### src/rtl/alu_seq_disp.sv
// rtl/alu_seq_disp.sv - multi-cycle ALU with start/done handshake and 4-digit 7-segment driver
//
// Purpose:
//   Accepts two unsigned W-bit operands and a 3-bit opcode on an init pulse,
//   computes add/sub/and/or/xor in one EXEC cycle, and mul (shift-add) or
//   div (restoring) in W EXEC cycles. Produces a 2*W-bit registered result
//   with neg/err flags, then shows the result as hex on a multiplexed display.
//
// Ports:
//   clk           system clock, rising edge
//   rst           asynchronous active-low reset
//   portA, portB  W-bit unsigned operands, latched in IDLE on init
//   opcode        0 add, 1 sub, 2 mul, 3 div, 4 and, 5 or, 6 xor, 7 reserved
//   init          start request, only looked at in IDLE
//   busy          high while the FSM is not in IDLE
//   done          one-cycle pulse while the FSM is in DONE
//   result        2*W-bit result, held until the next done
//   neg           sub result was negative (A < B)
//   err           divide by zero or reserved opcode
//   sseg[0:6]     segments a..g, active-low (combinational decode)
//   an[3:0]       digit anodes, active-low, an[0] = least-significant digit

module alu_seq_disp #(
    parameter int W            = 4,
    parameter int REFRESH_BITS = 16
) (
    input  logic             clk,
    input  logic             rst,
    input  logic [W-1:0]     portA,
    input  logic [W-1:0]     portB,
    input  logic [2:0]       opcode,
    input  logic             init,
    output logic             busy,
    output logic             done,
    output logic [2*W-1:0]   result,
    output logic             neg,
    output logic             err,
    output logic [0:6]       sseg,
    output logic [3:0]       an
);

    localparam int RW = 2 * W;
    localparam int CW = $clog2(W);

    localparam logic [2:0] OP_ADD = 3'd0;
    localparam logic [2:0] OP_SUB = 3'd1;
    localparam logic [2:0] OP_MUL = 3'd2;
    localparam logic [2:0] OP_DIV = 3'd3;
    localparam logic [2:0] OP_AND = 3'd4;
    localparam logic [2:0] OP_OR  = 3'd5;
    localparam logic [2:0] OP_XOR = 3'd6;

    typedef enum logic [1:0] {
        S_IDLE = 2'd0,
        S_EXEC = 2'd1,
        S_DONE = 2'd2
    } state_t;

    // ------------------------------------------------------------------
    // Registers
    // ------------------------------------------------------------------
    state_t            state_q;
    logic [W-1:0]      a_q;
    logic [W-1:0]      b_q;
    logic [2:0]        op_q;
    logic [CW-1:0]     cnt_q;

    // multiply: accumulator, left-shifting multiplicand, right-shifting multiplier
    logic [RW-1:0]     acc_q;
    logic [RW-1:0]     mcand_q;
    logic [W-1:0]      mplier_q;

    // divide: partial remainder and a register that starts as the dividend
    // and fills with quotient bits from the right as dividend bits leave
    logic [W-1:0]      rem_q;
    logic [W-1:0]      quo_q;

    logic              busy_q;
    logic              done_q;
    logic [RW-1:0]     result_q;
    logic              neg_q;
    logic              err_q;

    logic [REFRESH_BITS-1:0] presc_q;
    logic [1:0]        digit_q;
    logic [3:0]        an_q;

    // ------------------------------------------------------------------
    // Iterative step logic
    // ------------------------------------------------------------------
    logic [RW-1:0]     acc_d;
    logic [W:0]        div_shift;
    logic              div_ge;
    logic [W-1:0]      div_diff;
    logic [W-1:0]      rem_d;
    logic [W-1:0]      quo_d;
    logic              is_iter;
    logic              last_iter;

    always_comb begin
        acc_d     = mplier_q[0] ? (acc_q + mcand_q) : acc_q;
        div_shift = {rem_q, quo_q[W-1]};
        div_ge    = (div_shift >= {1'b0, b_q});
        // When div_ge holds the true difference is below 2**W, so a W-bit
        // subtraction of the low bits gives it exactly.
        div_diff  = div_shift[W-1:0] - b_q;
        rem_d     = div_ge ? div_diff : div_shift[W-1:0];
        quo_d     = {quo_q[W-2:0], div_ge};
        is_iter   = (op_q == OP_MUL) || ((op_q == OP_DIV) && (b_q != '0));
        last_iter = (cnt_q == CW'(W - 1));
    end

    // ------------------------------------------------------------------
    // Single-cycle results (also covers div-by-zero and reserved opcode)
    // ------------------------------------------------------------------
    logic [RW-1:0]     res1;
    logic              neg1;
    logic              err1;

    always_comb begin
        res1 = '0;
        neg1 = 1'b0;
        err1 = 1'b0;
        case (op_q)
            OP_ADD: res1 = RW'(a_q) + RW'(b_q);
            OP_SUB: begin
                res1 = RW'(a_q) - RW'(b_q);
                neg1 = (a_q < b_q);
            end
            OP_DIV: begin
                res1 = '1;
                err1 = 1'b1;
            end
            OP_AND: res1 = RW'(a_q & b_q);
            OP_OR:  res1 = RW'(a_q | b_q);
            OP_XOR: res1 = RW'(a_q ^ b_q);
            default: begin
                res1 = '0;
                err1 = 1'b1;
            end
        endcase
    end

    // ------------------------------------------------------------------
    // Control FSM with registered outputs
    // ------------------------------------------------------------------
    always_ff @(posedge clk or negedge rst) begin
        if (!rst) begin
            state_q  <= S_IDLE;
            a_q      <= '0;
            b_q      <= '0;
            op_q     <= '0;
            cnt_q    <= '0;
            acc_q    <= '0;
            mcand_q  <= '0;
            mplier_q <= '0;
            rem_q    <= '0;
            quo_q    <= '0;
            busy_q   <= 1'b0;
            done_q   <= 1'b0;
            result_q <= '0;
            neg_q    <= 1'b0;
            err_q    <= 1'b0;
        end else begin
            done_q <= 1'b0;
            case (state_q)
                S_IDLE: begin
                    if (init) begin
                        a_q      <= portA;
                        b_q      <= portB;
                        op_q     <= opcode;
                        cnt_q    <= '0;
                        acc_q    <= '0;
                        mcand_q  <= RW'(portA);
                        mplier_q <= portB;
                        rem_q    <= '0;
                        quo_q    <= portA;
                        busy_q   <= 1'b1;
                        state_q  <= S_EXEC;
                    end
                end
                S_EXEC: begin
                    if (is_iter) begin
                        acc_q    <= acc_d;
                        mcand_q  <= mcand_q << 1;
                        mplier_q <= mplier_q >> 1;
                        rem_q    <= rem_d;
                        quo_q    <= quo_d;
                        cnt_q    <= cnt_q + 1'b1;
                        if (last_iter) begin
                            // Final step result goes straight to the output
                            // so DONE is entered on the W-th EXEC edge.
                            result_q <= (op_q == OP_MUL) ? acc_d : {rem_d, quo_d};
                            neg_q    <= 1'b0;
                            err_q    <= 1'b0;
                            done_q   <= 1'b1;
                            state_q  <= S_DONE;
                        end
                    end else begin
                        result_q <= res1;
                        neg_q    <= neg1;
                        err_q    <= err1;
                        done_q   <= 1'b1;
                        state_q  <= S_DONE;
                    end
                end
                S_DONE: begin
                    busy_q  <= 1'b0;
                    state_q <= S_IDLE;
                end
                default: begin
                    busy_q  <= 1'b0;
                    state_q <= S_IDLE;
                end
            endcase
        end
    end

    // ------------------------------------------------------------------
    // Display refresh: free-running prescaler, digit advances on wrap
    // ------------------------------------------------------------------
    logic [1:0] digit_nx;
    logic [3:0] an_nx;

    always_comb begin
        digit_nx = digit_q + 2'd1;
        case (digit_nx)
            2'd0:    an_nx = 4'b1110;
            2'd1:    an_nx = 4'b1101;
            2'd2:    an_nx = 4'b1011;
            default: an_nx = 4'b0111;
        endcase
    end

    always_ff @(posedge clk or negedge rst) begin
        if (!rst) begin
            presc_q <= '0;
            digit_q <= 2'd0;
            an_q    <= 4'b1110;
        end else begin
            presc_q <= presc_q + 1'b1;
            if (&presc_q) begin
                digit_q <= digit_nx;
                an_q    <= an_nx;
            end
        end
    end

    // ------------------------------------------------------------------
    // Segment decode; nibbles above the result width read as zero
    // ------------------------------------------------------------------
    logic [15:0] res_ext;
    logic [3:0]  nibble;
    logic [6:0]  seg_n;

    always_comb begin
        res_ext = 16'(result_q);
        case (digit_q)
            2'd0:    nibble = res_ext[3:0];
            2'd1:    nibble = res_ext[7:4];
            2'd2:    nibble = res_ext[11:8];
            default: nibble = res_ext[15:12];
        endcase
        // bit 6 = segment a ... bit 0 = segment g, 0 = lit
        case (nibble)
            4'h0:    seg_n = 7'b0000001;
            4'h1:    seg_n = 7'b1001111;
            4'h2:    seg_n = 7'b0010010;
            4'h3:    seg_n = 7'b0000110;
            4'h4:    seg_n = 7'b1001100;
            4'h5:    seg_n = 7'b0100100;
            4'h6:    seg_n = 7'b0100000;
            4'h7:    seg_n = 7'b0001111;
            4'h8:    seg_n = 7'b0000000;
            4'h9:    seg_n = 7'b0000100;
            4'hA:    seg_n = 7'b0001000;
            4'hB:    seg_n = 7'b1100000;
            4'hC:    seg_n = 7'b0110001;
            4'hD:    seg_n = 7'b1000010;
            4'hE:    seg_n = 7'b0110000;
            default: seg_n = 7'b0111000;
        endcase
    end

    assign sseg   = seg_n;
    assign an     = an_q;
    assign busy   = busy_q;
    assign done   = done_q;
    assign result = result_q;
    assign neg    = neg_q;
    assign err    = err_q;

endmodule
### config.mk
export PLATFORM = ihp-sg13g2
export DESIGN_NAME = alu_seq_disp
export DESIGN_NICKNAME = d
export VERILOG_FILES = /design/src/rtl/alu_seq_disp.sv
export SDC_FILE = /design/constraint.sdc
export NUM_CORES = 1
export LEC_CHECK = 0
export BUFFER_PORTS_ARGS = -buffer_cell sg13g2_buf_2
export CORE_MARGIN = 24
export CORE_UTILIZATION = 30
export CTS_CLUSTER_DIAMETER = 200
export DETAILED_ROUTE_END_ITERATION = 10
export GPL_ROUTABILITY_DRIVEN = 1
export HOLD_SLACK_MARGIN = 0.06
export SYNTH_ARGS = -nofsm -noshare
export SYNTH_HDL_FRONTEND = slang
export SYNTH_SLANG_ARGS = --single-unit
### constraint.sdc
create_clock -name clk -period 2.75 [get_ports clk]
set_input_delay 0.55 -clock clk [delete_from_list [all_inputs] [get_ports clk]]
set_output_delay 0.55 -clock clk [all_outputs]
set_load 0.01 [all_outputs]
**Word-level counts from Yosys, hierarchy flattened**

Memories as Yosys holds them, arrays and structs flattened.
Cells that the tools add are included.

- Add/subtract/negate cells: 7
- $lt $le $gt $ge: 2
- Equality and inequality tests: 15
- Mux-type cells: 40
- Bitwise logic cells: 4
- Reductions and logical operators: 15

Operator list:

| kind | count |
|---|---|
| $mux 8 | 8 |
| $pmux 8 s6 | 1 |
| $pmux 4 s2 | 4 |
| $pmux 8 s2 | 2 |
| $mux 4 | 7 |
| $add 16x1->16 const B | 1 |
| $reduce_and 16->1 | 1 |
| $pmux 4 s3 | 1 |
| $mux 2 | 5 |
| $eq 3x3->1 const B | 3 |
| $mux 1 | 9 |
| $add 8x8->8 | 1 |
| $pmux 2 s2 | 2 |
| $reduce_and 2->1 | 4 |
| $eq 2x1->1 const B | 3 |
| $eq 3x2->1 const B | 2 |
| $logic_not 2->1 | 3 |
| $add 4x4->5 | 1 |
| $ge 5x4->1 | 1 |
| $reduce_or 5->1 | 1 |
| $sub 4x4->5 | 1 |
| $add 2x1->2 const B | 2 |
| $and 4x4->4 | 1 |
| $eq 2x2->1 const B | 2 |
| other kinds (16) | 17 |

- Bits in registers: 77
- Memory bits (read-only): 112
- Bits of input ports: 14
- Output and inout port bits: 23
- Word-level logic and storage cells: 102
- Memories kept: 1

Memory list:

| memory | words | width | read ports | clocked after memory_dff | write ports | RTL line | source |
|---|---|---|---|---|---|---|---|
| (no name shown) | 16 | 7 | 1 | 0 | 0 | 265 | `case (nibble)` |

**Logic depth before layout (Yosys ltp)**

Gate-level depths: netlist of run 1.

- Depth after elaboration: 5
- Gate-level depth with buffers: 10
- Depth with buffers taken out: 7

**Least setup slack after synthesis of run 1**

Ideal clock, no wire load.

- Kind: flip-flop to output port
- Start: register digit_q[0]
- End: output sseg[0] in the netlist's numbering
- Arrival time: 1.020 ns
- Required time: 2.200 ns
- Slack: 1.180 ns
- Stages on the path, launching flop included: 9
- Buffers on the path: 1
- Cell sequence: dfrbpq_1 -> buf_2 -> inv_1 -> a21oi_1 -> nor2_1 -> xnor2_1 -> o21ai_1 -> nand2b_1 -> o21ai_1

- Longest elaborated chain between the ends: 3
- Elaborated cells between the ends (all ways): 4
- Classes of those cells: eq/ne (1); mux (1); reduce/logical (1); memory (1)

RTL lines:

| item | RTL line | source |
|---|---|---|
| start, declared | 85 | `logic [1:0] digit_q;` |
| start signal, assigned | 243 | `digit_q <= digit_nx;` |
| $eq 2x1->1 / $logic_not 2->1 (equally long branches) | 258 | `case (digit_q)` |
| $pmux 4 s2 (*) | 258 |  |
| $mem_v2 16x7 (*) | - |  |
| end, declared | 38 | `output logic [0:6] sseg,` |

Mark *: on every way between the ends. The rest lies on a longest branch, timed or not.

**Final worst setup path of run 1**

Ends and elaborated chain as after synthesis.

==> impl_metrics.yaml, run 1 <==
cts:
  clkLatencyLatePin_ps: 300
  cts_root_buffer: "buf_8"
  cts_inserted_buffers: 17
  cts_sinks: 77
  post_cts_resized: 0
  cts.clk_slew.worst_paths_ps: 30
  clockBufferDepth: 2
  cts_tree: "built"
  hold_buffers: 0
  postCtsSetupRepairBufs: 0
  cts.htree.levels: 4
die:
  num_rows: 44
  initial_core_util: 0.3070
  core_area_um2: 28180
  dieHeight_um: 217.8
  taps: 0
  ios: 37
  die_w_um: 217.8
  die_area_um2: 47440
route:
  wl_per_cell_um: 26.00
  drc: 0
  vias: 4082
  first_iter_violations: 191
  dr.pass1.iters: 4
  drtAntennaViolNets: 0
  wirelength_mm: 16.51
  post_drt_via_cell_ratio: 6.428
hold_path:
  hold_path_class: "reg2reg"
critical_path:
  crit_top_cell: "o21ai_1"
  required_ps: 2200
  critical_path.max_fanout: 8
  critPathKind: "reg2out"
  worstPathCellList: "inv_1, a21oi_1, nor2_1, buf_1, xnor2_1, o21ai_1, nand2b_1, o21ai_1, buf_2"
  slowest_stage: "dfrbpq_1"
  crit_path_end_kind: "output pin"
  crit_path_start_kind: "flip-flop"
  critPathMaxStageDelay_ps: 290
  crit_arrival_ps: 1550
sta:
  fin_crit_sh: 0.7643
  setup_violations: 0
  grt_setup_unrepaired: "no"
  slew_viol_final: 0
  fin_crit_ps: 2102
  setup_tns_ps: 0
  drv_fanout: 1
  fmax_ghz: 0.4758
  slew_headroom: 0.8086
  tightestPinTransition_ps: 479.9
  fin_skew_ps: 8.123
  worst_slack_ps: 648.1
  final_hold_viol_count: 0
grt:
  grt_max_degree: 17
  grt_pass1_vias: 4025
  grt-ovfl-total: 0
  grt_pass1_wl_mm: 26.40
  grtUsageTotal: 0.04791
  grt_antenna_before_repair: 0
synth:
  ys.flop_type: "dfrbpq_1"
  synth_cell_types: 32
  synth_compound_area_frac: 0.1694
  synth_comb_area_leader: "simple AND/OR/NAND/NOR gates"
  synthSimpleGateAreaFrac: 0.2303
  avgSynthCellArea_um2: 14.94
  seq_area_frac_synth: 0.4360
  postSynthCellCount: 579
  syn_nets: 593
  synthMuxAreaShare: 0.03356
  synth-xor-area-share: 0.06208
  synth.ff_latch_count: 77
  ys_warn_count: 1
  synth.cell_area_um2: 8651
power:
  powerDensity_nw_per_um2: 545.6
  vdd_drop_max_v: 0.008484
  p_leak_nw: 1204
layout:
  nets: 648
  n_antenna_cell: 0
  drive_gt1_frac: 0.09921
  design_area_um2: 9685
  synthToLayoutAreaGrowth_pct: 11.95
  n_fill_cell: 1840
  utilization: 0.3437
place:
  dp_slack_ps: 938.4
  finalWeightedCongestion: 0.5014
  placed_area_um2: 8920
  io_buffers: 36
  hpwlAfterDp_mm: 12.95
run_status:
  failed_checks: "max-fanout violations"
  status: "finished, violations left"
flow_run:
  maxCapViolCount: 0
==> routing by layer <==
layer,vias to the layer above,wire length (um),global-route usage
Metal4,0,424,0
Metal2,1840,8956,0.1239
Metal5,-,0,0
Metal1,2164,-,-
Metal3,78,7127,0.07323
==> cell families (layout without fill, tap and decap cells) <==
logic type	count (synthesis)	in the layout
compound gates	142	142
xor+xnor	37	37
buf+inv	82	138
flops	77	77
mux	16	16
simple gates	225	225
==> cell usage after synthesis (2+ instances only) <==
cell type	count	area (um2)
nor2_1	46	333.8
and4_1	2	29.03
xnor2_1	23	333.8
nand3b_1	3	38.10
nand3_1	24	217.7
o21ai_1	53	480.8
buf_1	31	225.0
nor3_1	23	208.7
a21o_1	17	215.9
xor2_1	14	203.2
buf_2	10	90.72
a21oi_1	46	417.3
a22oi_1	7	75.94
buf_4	4	58.06
dfrbpq_1	77	3772
or3_1	2	25.40
nand4_1	5	54.43
nor2_2	2	21.77
a221oi_1	19	275.8
nor3_2	3	48.99
and3_1	4	50.80
or2_1	5	45.36
mux2_1	16	290.3
nor4_1	9	97.98
nor2b_1	9	81.65
nand2b_1	30	272.2
nand2_1	43	312.1
and2_1	13	117.9
inv_1	36	196.0
==> cells in the final DEF (no fill, tap or decap), types with 9 or more instances in the layout <==
cell,instances
a21o_1,17
a21oi_1,46
a221oi_1,19
and2_1,13
buf_1,43
buf_16,16
buf_2,39
dfrbpq_1,77
inv_1,39
mux2_1,16
nand2_1,43
nand2b_1,30
nand3_1,24
nor2_1,46
nor2b_1,9
nor3_1,23
nor4_1,9
o21ai_1,53
xnor2_1,23
xor2_1,14
==> metrics by stage <==
| stage | hold WS [ps] | instances | power (W) |
|---|---|---|---|
| finish | 273.2 | 635 | 0.005284 |
| global route | 280.7 | 635 | 0.005605 |
| CTS | 265.0 | 635 | 0.005313 |
| detailed placement | 270.5 | 615 | 0.004061 |
| global placement | 269.2 | 615 | 0.004056 |
| floorplan | 256.0 | 579 | 0.003510 |
==> sequential cells by signal, indices dropped and copies added (netlist names), 3 cells and up <==
| register | count |
|---|---|
| presc_q | 16 |
| acc_q | 8 |
| mcand_q | 8 |
| result | 8 |
| a_q | 4 |
| an | 4 |
| b_q | 4 |
| mplier_q | 4 |
| quo_q | 4 |
| rem_q | 4 |
| op_q | 3 |
==> critical path: cells and delay by family (launching register included) <==
kind | cells | cell delay (ps)
DFF | 1 | 290
xor gates and xnor gates | 1 | 120
buffers and inverters | 3 | 400
AOI/OAI and AO/OA | 3 | 290
and+or+nand+nor | 2 | 150
==> path summary, 6_finish.rpt <==
kind                             from          end  slack [ps]  cells past startpoint
setup / recovery           digit_q[0]      sseg[0]         650                      9
max in group asynchronous         rst  presc_q[14]        1610                      4
min in group asynchronous         rst   state_q[1]         470                      1
setup reg to reg           presc_q[0]   digit_q[1]         960                      8
hold reg to reg            presc_q[8]   presc_q[8]         270                      1
hold / removal             presc_q[8]   presc_q[8]         270                      1
==> area by class of cell <==
class,count,area [um2],area share
sequential,77,3772,0.3895
inverter,36,196.0,0.02023
clock buffer,17,749.3,0.07737
multi-input combinational,420,4286,0.4425
timing repair buffer,82,665.9,0.06875
clock inverter,3,16.33,0.001686
==> power by group <==
group          switching (W)  internal (W)
clock               0.000365      0.000872
combinational        0.00108      0.000759
sequential          0.000234       0.00197
total                0.00168       0.00361
No activity file was read; power rests on OpenSTA's default activity.
==> run 2, diff against run 1 <==
--- a/config.mk
+++ b/config.mk
@@ -5,6 +5,7 @@
 export SDC_FILE = /design/constraint.sdc
 export NUM_CORES = 1
 export LEC_CHECK = 0
+export ABC_AREA = 1
 export BUFFER_PORTS_ARGS = -buffer_cell sg13g2_buf_2
 export CORE_MARGIN = 24
 export CORE_UTILIZATION = 30
==> constraint.sdc (replaced) <==
create_clock -name clk -period 1.7 [get_ports clk]
set_input_delay 0.34 -clock clk [delete_from_list [all_inputs] [get_ports clk]]
set_output_delay 0.34 -clock clk [all_outputs]
set_load 0.01 [all_outputs]
==> run 2 against run 1 <==
Effect of this change: the flow still finishes with violations (max-fanout violations); clock power is 62% higher; critical path type unchanged; sequential share of layout area is 2.9 points higher; utilization is 2.7 points higher; worst hold slack worse by 60 ps; clock skew is 1.6 ps lower; combinational power is 48% higher; wire length is 9.9% lower; critical path depth stayed put; first-iteration DRC count is 32% higher; design area is 6.7% lower.
==> impl_metrics.yaml, run 2 <==
grt:
  grt_pass1_wl_mm: 22.59
  grt_antenna_before_repair: 0
  grtUsageTotal: 0.04677
  grt_pass1_vias: 3551
  grt_max_degree: 17
  grt-ovfl-total: 0
synth:
  synth.cell_area_um2: 7441
  yosysMostFrequentCell: "nand2_1"
  ys_warn_count: 1
  synth.ff_latch_count: 77
  seq_area_frac_synth: 0.5070
  yosysTopAreaCell: "dfrbpq_1"
  synth_cell_types: 30
  synth.area.top_cells: "dfrbpq_1 (51%), o21ai_1 (8.8%), nand2_1 (8.2%)"
  postSynthCellCount: 497
  avgSynthCellArea_um2: 14.97
  synth_common_cells: "nand2_1 (84), dfrbpq_1 (77), o21ai_1 (72)"
  yosys.area.top_type_share: 0.5070
  ys.flop_type: "dfrbpq_1"
  syn_nets: 511
place:
  hpwlAfterDp_mm: 11.22
  io_buffers: 36
  finalWeightedCongestion: 0.5338
  dp.cells: 564
route:
  dr.pass1.iters: 4
  first_iter_violations: 252
  drtAntennaViolNets: 0
  vias: 3687
  drt-metal2-wl_mm: 7.438
  drc: 0
  post_drt_via_cell_ratio: 6.044
  wl_metal4_um: 405
  maxUsedRoutingLayer: "Metal4"
  wirelength_mm: 14.87
  metal3_length_mm: 7.027
  wl_per_cell_um: 24.38
layout:
  drive_gt1_frac: 0.1672
  multi_input_area_um2: 3246
  n_antenna_cell: 0
  seqCellArea_um2: 3779
  fin_cells: 610
  final_common_cell: "nand2_1"
  top_register: "presc_q"
  largest_register_ffs: 16
  synthToLayoutAreaGrowth_pct: 21.43
  nets: 623
  n_fill_cell: 1555
  mostFrequentLayoutCells: "nand2_1 (80), dfrbpq_1 (73), o21ai_1 (72)"
  utilization: 0.3703
die:
  die_area_um2: 42230
  taps: 0
  dieHeight_um: 205.5
  ios: 37
  die_w_um: 205.5
  core_area_um2: 24400
  num_rows: 41
  initial_core_util: 0.3050
critical_path:
  slowest_stage: "dfrbpq_2"
  required_ps: 1360
  critical_path.max_fanout: 5
  crit_path_start_kind: "flip-flop"
  critPathKind: "reg2out"
  cp_top_family: "simple AND/OR/NAND/NOR gates"
  path_buf_inv: 3
  worstPathCellList: "inv_2, nor2_2, a22oi_1, inv_2, nand2_1, nor2_1, o21ai_1, o21ai_1, buf_2"
  crit_path_end_kind: "output pin"
  critPathMaxStageDelay_ps: 210
  crit_arrival_ps: 1330
cts:
  clockBufferDepth: 2
  cts.clk_slew.worst_paths_ps: 30
  cts.htree.levels: 4
  hold_buffers: 0
  cts_root_buffer: "buf_8"
  cts_sinks: 77
  cts_inserted_buffers: 17
  cts_tree: "built"
  clkLatencyLatePin_ps: 300
sta:
  slew_viol_final: 0
  drv_fanout: 1
  tightestPinTransition_ps: 308.0
  fin_crit_ps: 1669
  fin_skew_ps: 6.483
  setup_violations: 0
  final_hold_viol_count: 0
  fin_crit_sh: 0.9820
  slew_headroom: 0.8772
  fmax_ghz: 0.5990
power:
  powerDensity_nw_per_um2: 910.0
  vdd_drop_max_v: 0.03507
  p_leak_nw: 1011
run_status:
  status: "finished, violations left"
  failed_checks: "max-fanout violations"
hold_path:
  hold_path_class: "in2reg"
flow_run:
  maxCapViolCount: 0
==> run 2: cell count changes after synthesis, moves of 10 or more <==
cell	previous run	this run
and2_1	13	3
nand2b_1	30	8
nand3_1	24	14
nor3_1	23	7
a221oi_1	19	1
nand2_1	43	84
o21ai_1	53	72
a21o_1	17	7
a21oi_1	46	25
mux2_1	16	1
inv_1	36	63
buf_1	31	9
==> run 2: per-stage QoR <==
step	cell area (um2)	total power, W	worst slack, ps	TNS (ps)	hold slack (ps)
2_1_floorplan	7441	0.005162	143.5	0	257.8
5_1_grt	9036	0.008651	-74.94	-139.2	204.6
6_report	9036	0.008222	30.64	0	213.2
3_5_place_dp	8011	0.006029	-7.820	-7.820	271.6
4_1_cts	8823	0.008083	0.1423	0	203.8
3_3_place_gp	8011	0.005942	110.1	0	266.8
==> run 2: final timing paths <==
| path | startpoint | end | slack, ps | depth (start not counted) |
|---|---|---|---|---|
| worst max-delay path | digit_q[0] | sseg[6] | 30 | 9 |
| worst min-delay path | opcode[2] | op_q[2] | 210 | 3 |
| worst max register to register | presc_q[1] | digit_q[1] | 50 | 17 |
| worst min register to register | presc_q[14] | presc_q[14] | 280 | 1 |
| max in group asynchronous | rst | presc_q[7] | 900 | 3 |
| min in group asynchronous | rst | cnt_q[0] | 290 | 1 |
==> run 2: cells by family (layout without fill, tap and decap cells) <==
kind of cell    Yosys count  in the layout  synth area share
compound gates          121            121            0.1560
flops                    77             77            0.5070
xor+xnor                 33             33           0.06438
simple gates            185            185            0.2063
mux                       1              1          0.002439
buf+inv                  80            193           0.06389
==> run 2: worst register-to-register path, stage by stage (launching register included) <==
cell and delay (ps):
dfrbpq_2 190, nand2_2 60, nor2b_2 70, nand2_2 70
nor2b_2 80, nand2_2 70, nor2b_2 80, nand2_2 80
nor2b_2 90, nand2_2 70, nor2b_2 70, nand2_2 60
nor2b_2 70, nand2_2 70, nor2b_2 70, nand2_2 70
a21o_1 130, o21ai_1 110
==> run 2: what timing repair did <==
action                     in CTS  in global routing
hold endpoints to repair        0                  0
setup buffers                   5                 21
gates resized for setup         4                 19
setup endpoints to repair      10                 19
pin swaps                       3                 10
==> run 2: final cells by class <==
class | instances | share of cell area
Sequential cell | 77 | 0.4183
Multi-Input combinational cell | 340 | 0.3592
Timing Repair Buffer | 107 | 0.09659
Clock buffer | 17 | 0.08293
Inverter | 66 | 0.04116
Clock inverter | 3 | 0.001807
==> run 2: per-layer routing <==
metal   up-vias  track usage
Metal1     1907            -
Metal2     1694       0.1078
Metal3       86      0.08181
Metal4        0            0
Metal5        -            0
==> run 2: power breakdown <==
| group | switching (W) | total [W] | internal [W] |
|---|---|---|---|
| clock network | 0.000594 | 0.00201 | 0.00141 |
| registers | 0.000297 | 0.00349 | 0.00319 |
| logic | 0.00167 | 0.00272 | 0.00105 |
| total | 0.00256 | 0.00822 | 0.00566 |
